This design was run with modified .lib files in place of the original ASAP7 PDK's. Gate delays, capacitances and power were changed (see the excerpt below), so these are not the results of the original ASAP7. The PDK's .lef, .gds and wire RC files are unchanged.

`src/rtl/speed_frame_packer_if.sv`:
```
// ============================================================================
// Module   : speed_frame_packer_if
// Purpose  : Byte push bus from the speed frame packer into a TX FIFO.
// Revision : 1.0
// ============================================================================
`default_nettype none

interface speed_frame_packer_if #(
    parameter int DATA_SIZE = 8
) ();
    logic                 write;
    logic [DATA_SIZE-1:0] data;
    logic                 fifo_full;

    modport master (
        output write,
        output data,
        input  fifo_full
    );

    modport slave (
        input  write,
        input  data,
        output fifo_full
    );
endinterface

`default_nettype wire

```
`src/rtl/speed_frame_packer.sv`:
```
// ============================================================================
// Module   : speed_frame_packer
// Purpose  : Converts a speed sample to BCD and pushes an 8-byte ASCII frame
//            ('S', 5 digits, XOR checksum, LF) into a TX FIFO.
// Revision : 1.0
// ============================================================================
`default_nettype none

module speed_frame_packer #(
    parameter int WIDTH_SPEED = 14,
    parameter int DATA_SIZE   = 8
) (
    input  wire logic                   clk,
    input  wire logic                   reset,
    input  wire logic                   done,
    input  wire logic [WIDTH_SPEED-1:0] speed,
    speed_frame_packer_if.master        fifo,
    output logic                        busy,
    output logic [7:0]                  drop_count
);

    localparam int                c_cnt_w    = $clog2(WIDTH_SPEED + 1);
    localparam logic [c_cnt_w-1:0] c_cnt_last = c_cnt_w'(WIDTH_SPEED);

    typedef enum logic [1:0] {
        S_IDLE    = 2'd0,
        S_CONVERT = 2'd1,
        S_EMIT    = 2'd2
    } state_t;

    state_t                 r_state;
    state_t                 w_state_nxt;
    logic [WIDTH_SPEED-1:0] r_shift;
    logic [19:0]            r_bcd;
    logic [19:0]            w_bcd_adj;
    logic [c_cnt_w-1:0]     r_cnt;
    logic [2:0]             r_idx;
    logic [7:0]             r_chk;
    logic [7:0]             r_drop;
    logic [7:0]             w_byte;
    logic [DATA_SIZE-1:0]   w_data;
    logic                   w_write;
    logic                   w_conv_last;

    assign w_conv_last = (r_state == S_CONVERT) && (r_cnt == c_cnt_last);
    assign w_write     = (r_state == S_EMIT) && !fifo.fifo_full && !reset;

    // Double-dabble correction: any digit >= 5 gets +3 before the shift.
    always_comb begin
        w_bcd_adj = r_bcd;
        for (int d = 0; d < 5; d++) begin
            if (r_bcd[4*d +: 4] >= 4'd5) begin
                w_bcd_adj[4*d +: 4] = r_bcd[4*d +: 4] + 4'd3;
            end
        end
    end

    always_comb begin
        w_state_nxt = r_state;
        case (r_state)
            S_IDLE:    if (done)                       w_state_nxt = S_CONVERT;
            S_CONVERT: if (w_conv_last)                w_state_nxt = S_EMIT;
            S_EMIT:    if (w_write && r_idx == 3'd7)   w_state_nxt = S_IDLE;
            default:                                   w_state_nxt = S_IDLE;
        endcase
    end

    always_ff @(posedge clk) begin
        if (reset) begin
            r_state <= S_IDLE;
        end else begin
            r_state <= w_state_nxt;
        end
    end

    // After WIDTH_SPEED shifts one more CONVERT cycle registers the checksum,
    // so EMIT only has to select among registered bytes.
    always_ff @(posedge clk) begin
        if (reset) begin
            r_shift <= '0;
            r_bcd   <= '0;
            r_cnt   <= '0;
            r_idx   <= '0;
            r_chk   <= '0;
            r_drop  <= '0;
        end else begin
            case (r_state)
                S_IDLE: begin
                    if (done) begin
                        r_shift <= speed;
                        r_bcd   <= '0;
                        r_cnt   <= '0;
                    end
                end
                S_CONVERT: begin
                    if (r_cnt == c_cnt_last) begin
                        r_chk <= 8'h63 ^ {4'h0, r_bcd[19:16] ^ r_bcd[15:12] ^
                                                r_bcd[11:8]  ^ r_bcd[7:4] ^ r_bcd[3:0]};
                        r_idx <= '0;
                    end else begin
                        {r_bcd, r_shift} <= {w_bcd_adj, r_shift} << 1;
                        r_cnt            <= r_cnt + 1'b1;
                    end
                end
                S_EMIT: begin
                    if (w_write) begin
                        r_idx <= r_idx + 3'd1;
                    end
                end
                default: ;
            endcase

            if (done && (r_state != S_IDLE) && (r_drop != 8'hFF)) begin
                r_drop <= r_drop + 8'd1;
            end
        end
    end

    always_comb begin
        w_byte = 8'h00;
        case (r_idx)
            3'd0: w_byte = 8'h53;
            3'd1: w_byte = {4'h3, r_bcd[19:16]};
            3'd2: w_byte = {4'h3, r_bcd[15:12]};
            3'd3: w_byte = {4'h3, r_bcd[11:8]};
            3'd4: w_byte = {4'h3, r_bcd[7:4]};
            3'd5: w_byte = {4'h3, r_bcd[3:0]};
            3'd6: w_byte = r_chk;
            3'd7: w_byte = 8'h0A;
            default: w_byte = 8'h00;
        endcase
    end

    assign w_data     = ((r_state == S_EMIT) && !reset) ? DATA_SIZE'(w_byte) : '0;
    assign fifo.write = w_write;
    assign fifo.data  = w_data;
    assign busy       = (r_state != S_IDLE) && !reset;
    assign drop_count = r_drop;

endmodule

`default_nettype wire
```
`src/flat_wrapper.sv`:
```
// flat-port wrapper written by rule: the top's interface ports become plain ports
module speed_frame_packer_flat 
#(
    parameter int WIDTH_SPEED = 14,
    parameter int DATA_SIZE   = 8
)
  (clk, reset, done, speed, busy, drop_count, fifo_write, fifo_data, fifo_fifo_full);
  speed_frame_packer_if #(.DATA_SIZE(DATA_SIZE)) fifo_i ();
  input  wire logic clk;
  input  wire logic reset;
  input  wire logic done;
  input  wire logic [WIDTH_SPEED-1:0] speed;
  output logic busy;
  output logic [7:0] drop_count;
  output wire logic [$bits(fifo_i.write)-1:0] fifo_write;
  output wire logic [$bits(fifo_i.data)-1:0] fifo_data;
  input wire logic [$bits(fifo_i.fifo_full)-1:0] fifo_fifo_full;
  assign fifo_write = fifo_i.write;
  assign fifo_data = fifo_i.data;
  assign fifo_i.fifo_full = fifo_fifo_full;
  speed_frame_packer #(.WIDTH_SPEED(WIDTH_SPEED), .DATA_SIZE(DATA_SIZE)) u_core (.clk(clk), .reset(reset), .done(done), .speed(speed), .fifo(fifo_i), .busy(busy), .drop_count(drop_count));
endmodule
```
`config.mk`:
```
export PLATFORM = asap7
export DESIGN_NAME = speed_frame_packer_flat
export DESIGN_NICKNAME = d
export VERILOG_FILES = /design/src/rtl/speed_frame_packer_if.sv /design/src/rtl/speed_frame_packer.sv /design/src/flat_wrapper.sv
export SDC_FILE = /design/constraint.sdc
export NUM_CORES = 1
export LEC_CHECK = 0
export ABC_CLOCK_PERIOD_IN_PS = 260
export BC_NLDM_LIB_FILES = /design/modified/asap7sc7p5t_AO_RVT_FF_nldm_211120.lib /design/modified/asap7sc7p5t_INVBUF_RVT_FF_nldm_220122.lib /design/modified/asap7sc7p5t_OA_RVT_FF_nldm_211120.lib /design/modified/asap7sc7p5t_SIMPLE_RVT_FF_nldm_211120.lib /design/modified/asap7sc7p5t_SEQ_RVT_FF_nldm_220123.lib
export BUFFER_PORTS_ARGS = -buffer_cell BUFx4_ASAP7_75t_R
export CORE_UTILIZATION = 30
export CORNER = BC
export DETAILED_ROUTE_END_ITERATION = 16
export GPL_TIMING_DRIVEN = 0
export PLACE_DENSITY = 0.51
export RECOVER_POWER = 100
export SLEW_MARGIN = 20
export SYNTH_ARGS = -nofsm -noshare
export SYNTH_HDL_FRONTEND = slang
export SYNTH_SLANG_ARGS = --single-unit
```
`constraint.sdc`:
```
# times in ps, capacitances in fF
create_clock -name clk -period 260 [get_ports clk]
set_input_delay 52 -clock clk [delete_from_list [all_inputs] [get_ports clk]]
set_output_delay 52 -clock clk [all_outputs]
set_load 10 [all_outputs]
```
`asap7_excerpts/config.mk`:
```
# Excerpt of asap7/config.mk
# A value set with ?= is a default, which the design's own settings replace.
export DONT_USE_CELLS          = *x1p*_ASAP7* *xp*_ASAP7*
export DONT_USE_CELLS          += SDF* ICG*
export MIN_ROUTING_LAYER       ?= M2
export MIN_CLK_ROUTING_LAYER   ?= M4
export MAX_ROUTING_LAYER       ?= M7
```
`asap7_excerpts/tech.lef`:
```
# Excerpt of asap7/lef/asap7_tech_1x_201209.lef
LAYER M1
  TYPE ROUTING ;
  DIRECTION VERTICAL ;
  PITCH 0.036 ;
  WIDTH 0.018 ;
END M1
LAYER M2
  TYPE ROUTING ;
  DIRECTION HORIZONTAL ;
  WIDTH 0.018 ;
  PITCH 0.045 0.036 ;
END M2
LAYER M3
  TYPE ROUTING ;
  DIRECTION VERTICAL ;
  PITCH 0.036 ;
  WIDTH 0.018 ;
END M3
LAYER M4
  TYPE ROUTING ;
  DIRECTION HORIZONTAL ;
  PITCH 0.048 ;
  WIDTH 0.024 ;
END M4
LAYER M5
  TYPE ROUTING ;
  DIRECTION VERTICAL ;
  PITCH 0.048 ;
  WIDTH 0.024 ;
END M5
LAYER M6
  TYPE ROUTING ;
  DIRECTION HORIZONTAL ;
  PITCH 0.064 ;
  WIDTH 0.032 ;
END M6
LAYER M7
  TYPE ROUTING ;
  DIRECTION VERTICAL ;
  PITCH 0.064 ;
  WIDTH 0.032 ;
  TYPE ROUTING ;
  DIRECTION VERTICAL ;
END M7
# Excerpt of asap7/lef/asap7sc7p5t_28_R_1x_220121a.lef
SITE asap7sc7p5t
  CLASS CORE ;
  SIZE 0.054 BY 0.270 ;
END asap7sc7p5t
```
`asap7_excerpts/setRC.tcl`:
```
# Excerpt of asap7/setRC.tcl
# kohm/um and fF/um, for estimates until the routed wires are extracted.
set_layer_rc -layer M2 -resistance 4.62311E-02 -capacitance 1.84542E-01
set_layer_rc -layer M3 -resistance 3.63251E-02 -capacitance 1.53955E-01
set_layer_rc -layer M4 -resistance 2.03083E-02 -capacitance 1.89434E-01
set_layer_rc -layer M5 -resistance 1.93005E-02 -capacitance 1.71593E-01
set_layer_rc -layer M6 -resistance 1.18619E-02 -capacitance 1.76146E-01
set_layer_rc -layer M7 -resistance 1.25311E-02 -capacitance 1.47030E-01
set_wire_rc -signal -resistance 3.23151E-02 -capacitance 1.73323E-01
set_wire_rc -clock -resistance 5.13971E-02 -capacitance 1.44549E-01
```
`asap7_excerpts/modified/cells.lib`:
```
/* modified .lib: these are not the original PDK's values */
/* Excerpt of the modified library that the flow read. Cells: for some kinds of gate, the type with
   the most total area after synthesis. It also covers part of the worst setup path after layout.
   Some of that path's arcs have their delay table, with only the index points near the path's slews
   and loads. Where several tables fit an arc's edges, the slowest sets its delay; tables that set
   no delay on this path are left out. Further tables are examples, with their first few index
   points only. Units and nominal conditions, the same in each file, are given once. Other cells,
   attributes and tables are omitted. */
/* /design/modified/asap7sc7p5t_AO_RVT_FF_nldm_211120.lib (modified) */
library (asap7sc7p5t_AO_RVT_FF_nldm_211120) {
  delay_model : table_lookup;
  capacitive_load_unit (1,ff);
  leakage_power_unit : "1pW";
  time_unit : "1ps";
  voltage_unit : "1V";
  nom_voltage : 0.77;
  lu_table_template (delay_template_7x7_x1) {
    variable_1 : input_net_transition;
    variable_2 : total_output_net_capacitance;
  }
  power_lut_template (power_template_7x7_x1) {
    variable_1 : input_transition_time;
    variable_2 : total_output_net_capacitance;
  }
  cell (AOI21x1_ASAP7_75t_R) {
    area : 0.11664;
    leakage_power () {
      value : 40.3963;
    }
    pin (Y) {
      direction : output;
      function : "(!A1 * !B) + (!A2 * !B)";
      max_capacitance : 23.04;
      timing () {
        related_pin : "A1";
        timing_sense : negative_unate;
        timing_type : combinational;
        cell_rise (delay_template_7x7_x1) {
          index_1 ("5, 10");
          index_2 ("0.36, 0.72");
          values ( \
            "3.28248, 3.8524", \
            "3.79959, 4.43318" \
          );
        }
      }
      internal_power () {
        related_pin : "B";
        when : "(!A1 * !A2)";
        rise_power (power_template_7x7_x1) {
          index_1 ("5, 10, 20");
          index_2 ("0.36, 0.72");
          values ( \
            "0.282576, 0.286736", \
            "0.277821, 0.280129", \
            "0.281514, 0.282339" \
          );
        }
      }
    }
    pin (A1) {
      direction : input;
      capacitance : 0.892649;
    }
    pin (A2) {
      direction : input;
      capacitance : 0.784634;
    }
    pin (B) {
      direction : input;
      capacitance : 0.893966;
    }
  }
}
/* /design/modified/asap7sc7p5t_INVBUF_RVT_FF_nldm_220122.lib (modified) */
library (asap7sc7p5t_INVBUF_RVT_FF_nldm_211120) {
  lu_table_template (delay_template_7x7_x1) {
    variable_1 : input_net_transition;
    variable_2 : total_output_net_capacitance;
  }
  cell (BUFx2_ASAP7_75t_R) {
    area : 0.0729;
    leakage_power () {
      value : 68.7131;
    }
    pin (Y) {
      direction : output;
      function : "A";
      max_capacitance : 92.16;
      timing () {
        related_pin : "A";
        timing_sense : positive_unate;
        timing_type : combinational;
        cell_rise (delay_template_7x7_x1) {
          index_1 ("5, 10, 20, 40");
          index_2 ("2.88, 5.76, 11.52");
          values ( \
            "9.3904, 11.9331, 16.7443", \
            "10.3428, 12.887, 17.6973", \
            "12.0281, 14.5659, 19.3756", \
            "14.3741, 16.9202, 21.7758" \
          );
        }
      }
    }
    pin (A) {
      direction : input;
      capacitance : 0.484715;
    }
  }
  cell (INVx1_ASAP7_75t_R) {
    area : 0.04374;
    leakage_power () {
      value : 26.093;
    }
    pin (Y) {
      direction : output;
      function : "!A";
      max_capacitance : 46.08;
      timing () {
        related_pin : "A";
        timing_sense : negative_unate;
        timing_type : combinational;
        cell_rise (delay_template_7x7_x1) {
          index_1 ("20, 40, 80");
          index_2 ("1.44, 2.88, 5.76");
          values ( \
            "8.43486, 11.7342, 17.2849", \
            "11.2319, 15.6517, 22.3443", \
            "15.1768, 21.0685, 30.0784" \
          );
        }
      }
    }
    pin (A) {
      direction : input;
      capacitance : 0.499113;
    }
  }
}
/* /design/modified/asap7sc7p5t_OA_RVT_FF_nldm_211120.lib (modified) */
library (asap7sc7p5t_OA_RVT_FF_nldm_211120) {
  lu_table_template (delay_template_7x7_x1) {
    variable_1 : input_net_transition;
    variable_2 : total_output_net_capacitance;
  }
  power_lut_template (power_template_7x7_x1) {
    variable_1 : input_transition_time;
    variable_2 : total_output_net_capacitance;
  }
  cell (OA211x2_ASAP7_75t_R) {
    area : 0.11664;
    leakage_power () {
      value : 84.5999;
    }
    pin (Y) {
      direction : output;
      function : "(A1 * B * C) + (A2 * B * C)";
      max_capacitance : 92.16;
      internal_power () {
        related_pin : "C";
        when : "(!A1 * A2 * B)";
        rise_power (power_template_7x7_x1) {
          index_1 ("5, 10");
          index_2 ("1.44, 2.88");
          values ( \
            "0.188659, 0.193591", \
            "0.18691, 0.191675" \
          );
        }
      }
    }
    pin (A1) {
      direction : input;
      capacitance : 0.497873;
    }
    pin (A2) {
      direction : input;
      capacitance : 0.524785;
    }
    pin (B) {
      direction : input;
      capacitance : 0.402056;
    }
    pin (C) {
      direction : input;
      capacitance : 0.41148;
    }
  }
  cell (OA31x2_ASAP7_75t_R) {
    area : 0.2187;
    pin (Y) {
      direction : output;
      function : "(A1 * B1) + (A2 * B1) + (A3 * B1)";
      max_capacitance : 92.16;
      timing () {
        related_pin : "B1";
        timing_sense : positive_unate;
        timing_type : combinational;
        when : "(A1 * !A2 * !A3)";
        cell_rise (delay_template_7x7_x1) {
          index_1 ("20, 40");
          index_2 ("1.44, 2.88");
          values ( \
            "21.4846, 23.9616", \
            "24.4673, 26.9871" \
          );
        }
      }
    }
    pin (A1) {
      direction : input;
      capacitance : 0.89871;
    }
    pin (A2) {
      direction : input;
      capacitance : 0.902673;
    }
    pin (A3) {
      direction : input;
      capacitance : 1.06599;
    }
    pin (B1) {
      direction : input;
      capacitance : 0.511671;
    }
  }
}
/* /design/modified/asap7sc7p5t_SIMPLE_RVT_FF_nldm_211120.lib (modified) */
library (asap7sc7p5t_SIMPLE_RVT_FF_nldm_250407) {
  lu_table_template (delay_template_7x7) {
    variable_1 : input_net_transition;
    variable_2 : total_output_net_capacitance;
  }
  cell (AND3x1_ASAP7_75t_R) {
    area : 0.08748;
    cell_leakage_power : 49.6514;
    leakage_power () {
      value : 49.6514;
    }
    pin (Y) {
      direction : output;
      function : "(A * B * C)";
      max_capacitance : 46.08;
      timing () {
        related_pin : "A";
        timing_sense : positive_unate;
        timing_type : combinational;
        cell_rise (delay_template_7x7) {
          index_1 ("10, 20");
          index_2 ("5.76, 11.52, 23.04");
          values ( \
            "30.736, 45.2347, 73.9371", \
            "33.1651, 47.678, 76.3767" \
          );
        }
      }
    }
    pin (A) {
      direction : input;
      capacitance : 0.594523;
    }
    pin (B) {
      direction : input;
      capacitance : 0.557327;
    }
    pin (C) {
      direction : input;
      capacitance : 0.587329;
    }
  }
  cell (NAND2x1_ASAP7_75t_R) {
    area : 0.08748;
    cell_leakage_power : 49.6555;
    leakage_power () {
      value : 49.6555;
    }
    pin (Y) {
      direction : output;
      function : "(!A) + (!B)";
      max_capacitance : 46.08;
      timing () {
        related_pin : "A";
        timing_sense : negative_unate;
        timing_type : combinational;
        cell_rise (delay_template_7x7) {
          index_1 ("5, 10");
          index_2 ("0.72, 1.44");
          values ( \
            "4.11012, 5.17132", \
            "4.97881, 6.04635" \
          );
        }
      }
    }
    pin (A) {
      direction : input;
      capacitance : 0.863184;
    }
    pin (B) {
      direction : input;
      capacitance : 0.86444;
    }
  }
  cell (NOR2x1_ASAP7_75t_R) {
    area : 0.08748;
    cell_leakage_power : 26.1476;
    leakage_power () {
      value : 26.1476;
    }
    pin (Y) {
      direction : output;
      function : "(!A * !B)";
      max_capacitance : 46.08;
      timing () {
        related_pin : "A";
        timing_sense : negative_unate;
        timing_type : combinational;
        cell_rise (delay_template_7x7) {
          index_1 ("5, 10");
          index_2 ("0.72, 1.44");
          values ( \
            "4.87375, 6.23068", \
            "5.74918, 7.14942" \
          );
        }
      }
    }
    pin (A) {
      direction : input;
      capacitance : 0.806186;
    }
    pin (B) {
      direction : input;
      capacitance : 0.817101;
    }
  }
  cell (OR4x1_ASAP7_75t_R) {
    area : 0.10206;
    cell_leakage_power : 30.7305;
    leakage_power () {
      value : 30.7305;
    }
    pin (Y) {
      direction : output;
      function : "(A) + (B) + (C) + (D)";
      max_capacitance : 46.08;
      timing () {
        related_pin : "A";
        timing_sense : positive_unate;
        timing_type : combinational;
        cell_rise (delay_template_7x7) {
          index_1 ("5, 10, 20");
          index_2 ("0.72, 1.44");
          values ( \
            "5.03455, 6.07405", \
            "5.7539, 6.79465", \
            "6.7455, 7.807" \
          );
        }
      }
    }
    pin (A) {
      direction : input;
      capacitance : 0.663499;
    }
    pin (B) {
      direction : input;
      capacitance : 0.619781;
    }
    pin (C) {
      direction : input;
      capacitance : 0.618457;
    }
    pin (D) {
      direction : input;
      capacitance : 0.636747;
    }
  }
  cell (TIELOx1_ASAP7_75t_R) {
    area : 0.04374;
    cell_leakage_power : 0.595898;
    leakage_power () {
      value : 0.595898;
    }
    pin (L) {
      direction : output;
      function : "0";
    }
  }
  cell (XNOR2x2_ASAP7_75t_R) {
    area : 0.16038;
    cell_leakage_power : 78.7262;
    leakage_power () {
      value : 78.7262;
    }
    pin (Y) {
      direction : output;
      function : "(A * B) + (!A * !B)";
      max_capacitance : 92.16;
      timing () {
        related_pin : "A";
        timing_sense : non_unate;
        timing_type : combinational;
        cell_rise (delay_template_7x7) {
          index_1 ("5, 10");
          index_2 ("1.44, 2.88, 5.76");
          values ( \
            "13.4779, 14.9518, 17.5978", \
            "14.229, 15.7063, 18.3496" \
          );
        }
      }
    }
    pin (A) {
      direction : input;
      capacitance : 0.790035;
    }
    pin (B) {
      direction : input;
      capacitance : 0.740468;
    }
  }
}
/* /design/modified/asap7sc7p5t_SEQ_RVT_FF_nldm_220123.lib (modified) */
library (asap7sc7p5t_SEQ_RVT_FF_nldm_220123) {
  lu_table_template (delay_template_7x7) {
    variable_1 : input_net_transition;
    variable_2 : total_output_net_capacitance;
  }
  power_lut_template (passive_power_template_7x1) {
    variable_1 : input_transition_time;
  }
  cell (DFFHQNx1_ASAP7_75t_R) {
    area : 0.2916;
    leakage_power () {
      value : 81.3769;
    }
    pin (QN) {
      direction : output;
      function : "IQN";
      max_capacitance : 46.08;
      timing () {
        related_pin : "CLK";
        timing_sense : non_unate;
        timing_type : rising_edge;
        cell_fall (delay_template_7x7) {
          index_1 ("5, 10, 20");
          index_2 ("1.44, 2.88, 5.76");
          values ( \
            "28.9891, 33.6681, 40.8447", \
            "30.2269, 34.907, 42.0827", \
            "32.4268, 37.102, 44.2801" \
          );
        }
      }
    }
    pin (CLK) {
      direction : input;
      capacitance : 0.412388;
      internal_power () {
        when : "(!D * !QN)";
        fall_power (passive_power_template_7x1) {
          index_1 ("5, 10");
          values ( \
            "0.554753, 0.550275" \
          );
        }
      }
    }
    pin (D) {
      direction : input;
      capacitance : 0.490866;
    }
    ff (IQN,IQNN) {
      clocked_on : "CLK";
      next_state : "!D";
    }
  }
}
```
(results with the modified .lib)
### Word-level counts from Yosys, hierarchy flattened

Index checks and enable logic that the tools add are counted.

* flip-flop bits (word level): 57
* latch bits: 0
* bits in writable memories: 0
* ROM bits: 0
* input port bits: 18
* output and inout bits: 18
* word-level logic and storage cells: 84
* memories kept: 0

* add/subtract/negate cells: 8
* multipliers: 0
* divide/modulo/power cells: 0
* magnitude comparators: 5
* equality and inequality tests: 17
* shifts and indexed selects: 0
* muxes and demuxes: 23
* bitwise operators: 5
* reductions and logical operators: 19

Operators by type and width (number)
* $pmux W8 S8: 1
* $mux W20: 2
* $pmux W20 S2: 1
* $mux W14: 2
* $pmux W14 S2: 1
* $mux W4: 6
* $ge A4 B3 Y1 const B: 5
* $add A4 B2 Y4 const B: 4
* $xor A4 B4 Y4: 4
* $eq A3 B3 Y1 const B: 4
* $mux W3: 3
* $reduce_and A3 Y1: 3
* $add A8 B1 Y8 const B: 1
* $logic_and A1 B1 Y1: 8
* $mux W8: 1
* $ne A2 B2 Y1 const B: 4
* $ne A8 B8 Y1 const B: 1
* $pmux W4 S2: 1
* $eq A3 B2 Y1 const B: 2
* $mux W2: 3
* $pmux W2 S3: 1
* $pmux W3 S2: 1
* $reduce_bool A2 Y1: 3
* $add A4 B1 Y4 const B: 1
* 12 further kinds: 14

### Depth between registers and ports, before layout

* word-level depth: 6
* mapped depth: 8
* gate-level depth less buffers: 4

### Worst setup path after synthesis

Ideal clock, no wire load.

* path type: input to output
* start point: input port reset
* end point: output port fifo_data[6]
* data arrival time: 143.5 ps
* data required time: 208.0 ps
* slack: 64.5 ps
* stages: 4
* buffers on the path: 1
* cells stage by stage: BUFx3 -> INVx1 -> AND3x1 -> AND3x1

* cells in the longest elaborated chain, start to end: 3

RTL lines
* start: declaration: RTL line flat_wrapper.sv:10 `input wire logic reset;`
* $logic_not A1 Y1: RTL line speed_frame_packer.sv:134 `assign w_data = ((r_state == S_EMIT) && !reset) ? DATA_SIZE'(w_byte) : '0;`
* $logic_and A1 B1 Y1: RTL line speed_frame_packer.sv:134
* $mux W8: RTL line speed_frame_packer.sv:134
* end: declaration: RTL line flat_wrapper.sv:16 `output wire logic [$bits(fifo_i.data)-1:0] fifo_data;`

No other way between the ends.

### Final worst setup path

* start point: register u_core.r_state[1]
* end point: output port fifo_data[2]

* cells in the longest elaborated chain, start to end: 3

RTL lines
* start: declaration: RTL line speed_frame_packer.sv:31 `state_t r_state;`
* start signal: assignment: RTL line speed_frame_packer.sv:72 `r_state <= w_state_nxt;`
* $eq A2 B2 Y1: RTL line speed_frame_packer.sv:134
* $logic_and A1 B1 Y1: RTL line speed_frame_packer.sv:134
* $mux W8: RTL line speed_frame_packer.sv:134

No other way between the ends.

### Use of the excerpt's cells after synthesis

Cells by type
* DFFHQNx1: number 56, area of all instances 16.330 um^2
* OA211x2: number 34, area of all instances 3.966 um^2
* AOI21x1: number 30, area of all instances 3.499 um^2
* BUFx2: number 44, area of all instances 3.208 um^2
* AND3x1: number 33, area of all instances 2.887 um^2
* XNOR2x2: number 16, area of all instances 2.566 um^2
* OR4x1: number 22, area of all instances 2.245 um^2
* INVx1: number 51, area of all instances 2.231 um^2
* NAND2x1: number 21, area of all instances 1.837 um^2
* NOR2x1: number 11, area of all instances 0.962 um^2
* OA31x2: number 1, area of all instances 0.219 um^2
* TIELOx1: number 1, area of all instances 0.044 um^2
* types not in the excerpt (24): number 146, area of all instances 15.265 um^2
* all cells: number 466, area of all instances 55.258 um^2

### Slew, load and delay along the final worst setup path

With extracted wires. A load is pins plus wire; the timer also models wire resistance, so a delay can differ from the table's value at that load.

* path type: register to output
* launch clock arrival: 26.9 ps

Arcs
* DFFHQNx1: timing arc CLK -> QN, transitions rise -> fall, input wire delay 0.0 ps, slew at the input 13.3 ps, fanout 5, load 4.01 fF, cell delay 38.1 ps, output arrival 65.0 ps
* INVx1: timing arc A -> Y, transitions fall -> rise, input wire delay 0.6 ps, slew at the input 25.8 ps, fanout 7, load 5.48 fF, cell delay 17.8 ps, output arrival 83.4 ps
* BUFx2: timing arc A -> Y, transitions rise -> rise, input wire delay 0.4 ps, slew at the input 28.0 ps, fanout 10, load 7.61 fF, cell delay 16.3 ps, output arrival 100.1 ps
* AND3x1: timing arc A -> Y, transitions rise -> rise, input wire delay 0.3 ps, slew at the input 17.3 ps, fanout 8, load 5.94 fF, cell delay 32.2 ps, output arrival 132.6 ps
* OA31x2: timing arc B1 -> Y, transitions rise -> rise, input wire delay 1.3 ps, slew at the input 39.1 ps, fanout 1, load 0.96 fF, cell delay 23.5 ps, output arrival 157.4 ps
* BUFx2: timing arc A -> Y, transitions rise -> rise, input wire delay 0.2 ps, slew at the input 7.6 ps, fanout 1, load 10.11 fF, cell delay 15.5 ps, output arrival 173.0 ps

* data arrival time: 174.1 ps
* data required time: 208.0 ps
* slack: 33.9 ps

(results with the modified .lib)
==> impl_results.md <==
- Status: finished, final reports clean
- Max-cap violations: 0
- Tmin final: 226 ps
- Worst R2R End: u_core.r_chk[5]
- Pwr dens: 8740 mW/mm²
- Worst slew margin: 87.7%
- First-pass GRT wire length: 2.05 mm
- Vias in the first global route: 3948
- Clk Latency, worst-skew pair: 28 ps
- Largest net degree at the start of global routing: 18
- Worst Reg2Reg Path Length in Cells: 7
- Top post-synthesis cells by area: DFFHQNx1 (30%), OA211x2 (7.2%), OA21x2 (7.0%)
- Share of cells above drive strength 1: 40.4%
- Final non-filler cell total: 605
- Die footprint: 242 µm²
- Critical path launch point: u_core.r_state[1]
- Diodes inserted: 0
- H-tree depth: 2
- RSZ-0062 raised after global routing: false
- CTS tree: built
- TNS Setup: 0 ps
- Setup bufs post-CTS: 0
- GRT Residual Overflow: 0
- Post-route ant nets: 0
- Nets: 524
- Synth Flop Type: DFFHQNx1
- Worst endpoint required time: 208 ps
- CORE AREA: 179 µm²
- WL final: 1.33 mm
- Ys Warns: 1
- Pre-CTS WS: 56.8 ps
- Clk slew on worst S/H paths: 13 ps
- Slew Viols, Final: 0
- Initial core utilization: 30.9%
- Final hold vios: 0
- Post-Syn Area per Cell: 0.119 µm²
- Initial drt markers: 57
- Vias per cell: 7.09
- Final worst-path cycle share: 87.0%
- Syn Nets: 484
- Reg2Reg Launch Point: u_core.r_state[0]
- # clock sinks: 56
- Root Driver: BUFx4
- First-pass detailed-route iteration total: 4
- Area leader, netlist: DFFHQNx1
- Final setup margin: 33.9 ps
- DRC viols: 0
- Setup crit end: fifo_data[2]
- Synth Cell Area: 55.3 µm²
- Placed cells: 597
- Yosys reg bits: 56
- Area Growth Syn to Fin: 10.9%
- Worst-Margin Slew: 39.3 ps
- CP Launch Type: flip-flop
- Hold Buf Count CTS: 0
- Async set-reset flop share out of synthesis: 0%
- FMAX: 4420 MHz
- Clk buf depth: 2
- Post-CTS sizing: 0
- Die W: 15.6 µm
- HP Class: flip-flop to flip-flop
- I/O pins: 36
- Design Area, Final: 61.3 µm²
- Worst Clk Skew: 2.35 ps
- Setup slack, reg-to-reg: 97 ps
- Hold Startpoint: u_core.drop_count[7]
- Row Count: 49
- Port Buffers: 33
- Most frequent cell after synthesis: DFFHQNx1
- Die height: 15.6 µm
- CTS buffer count: 5
- Setup violators final: 0
- GPL Wtd Cong: 0.549
- Synth cell types: 36
- Critical path type: flip-flop to primary output
- Top post-synthesis cells by count: DFFHQNx1 (56), INVx1 (51), BUFx2 (44)
- Placed cell area: 61.5 µm²
- Setup crit end kind: primary output
- Post-synthesis sequential area ratio: 29.6%
- Via count: 4290
- Leakage: 26.2 nW
- Syn Inst Count: 466
- Peak VDD IR: 0.00228 V
- Worst EP arrival: 174 ps
- DP Wirelength: 956 µm
- Wirelength per Cell: 2.19 µm
- GR Util All Layers: 6.66%
- Maximum net fanout on the critical path: 10
- Top cell type's share of synthesized area: 29.6%
==> per-layer routing <==
| layer | wire (µm) | global-route usage, % | vias up |
|---|---|---|---|
| M1 | - | - | 1692 |
| M2 | 591 | 16.1 | 2393 |
| M3 | 635 | 12.9 | 181 |
| M4 | 68 | 1.52 | 24 |
| M5 | 30 | 1.76 | 0 |
| M6 | 0 | 0 | 0 |
| M7 | 0 | 0 | - |
==> power by group <==
part / switching (W) / internal, W / total [W]
logic: 0.0000466 / 0.0000426 / 0.0000892
registers: 0.00000375 / 0.000256 / 0.000260
clock network: 0.0000992 / 0.0000873 / 0.000187
total: 0.000150 / 0.000386 / 0.000535
==> kinds of logic after synthesis <==
logic type      count (synthesis)  share of synthesized area (%)
other cells                     1                         0.0792
flops                          56                           29.6
compound gates                145                           29.1
simple gates                  139                           23.5
buf+inv                       106                           12.2
xor+xnor                       19                           5.51
==> worst max-delay path, cell delays in order, from the launching register on <==
cell and delay, ps:
DFFHQNx1 38, INVx1 18, BUFx2 16, AND3x1 32, OA31x2 23, BUFx2 15
==> worst min-delay path by stage <==
stage	endpoint	slack [ps]	cells after the start
after global placement	u_core.drop_count[7]	27	1
after detailed placement	u_core.drop_count[7]	27	1
after global routing	u_core.drop_count[7]	28	1
after CTS	u_core.drop_count[7]	27	1
after floorplan	u_core.drop_count[7]	26	1
final	u_core.drop_count[7]	27	1
==> metrics by stage <==
step | power, W | utilization, % | hold slack (ps)
5_1_grt | 0.000554 | 34.3 | 27.9
3_5_place_dp | 0.000359 | 34.4 | 27.0
6_report | 0.000535 | 34.3 | 26.9
2_1_floorplan | 0.000338 | - | 25.6
3_3_place_gp | 0.000358 | 34.4 | 26.7
4_1_cts | 0.000542 | 35.0 | 27.1
==> registers in the layout, indices dropped and copies added, names as in the netlist <==
| register | count |
|---|---|
| u_core.drop_count | 8 |
| u_core.r_bcd | 20 |
| u_core.r_chk | 5 |
| u_core.r_cnt | 4 |
| u_core.r_idx | 3 |
| u_core.r_shift | 14 |
| u_core.r_state | 2 |
==> placed cells by master (no fill, tap or decap), types with 2 or more instances in the layout <==
| master | instances |
|---|---|
| AND5x1 | 3 |
| AOI211x1 | 4 |
| AND2x2 | 11 |
| INVx1 | 52 |
| OR2x2 | 5 |
| XOR2x2 | 3 |
| AOI21x1 | 30 |
| OR3x2 | 2 |
| OA21x2 | 38 |
| OR3x1 | 24 |
| DFFHQNx1 | 56 |
| AND3x1 | 33 |
| BUFx2 | 70 |
| XNOR2x2 | 16 |
| AO32x1 | 5 |
| OAI21x1 | 6 |
| AO21x1 | 24 |
| NOR3x1 | 2 |
| OA211x2 | 34 |
| OR4x1 | 22 |
| AND4x1 | 4 |
| BUFx4 | 21 |
| NAND2x1 | 21 |
| NOR2x1 | 11 |
==> layout make-up <==
class                           count  area [µm²]
Inverter                           53        2.33
Clock buffer                        7       0.904
Buffer                             53        3.88
Multi-Input combinational cell    303        31.9
Timing Repair Buffer               33        2.87
Fill cell                         888         117
Sequential cell                    56        16.3
Tap cell                           98        2.86
Tie cell                            1      0.0437
Clock inverter                      1       0.102
Power figures use the tool's default switching activity.
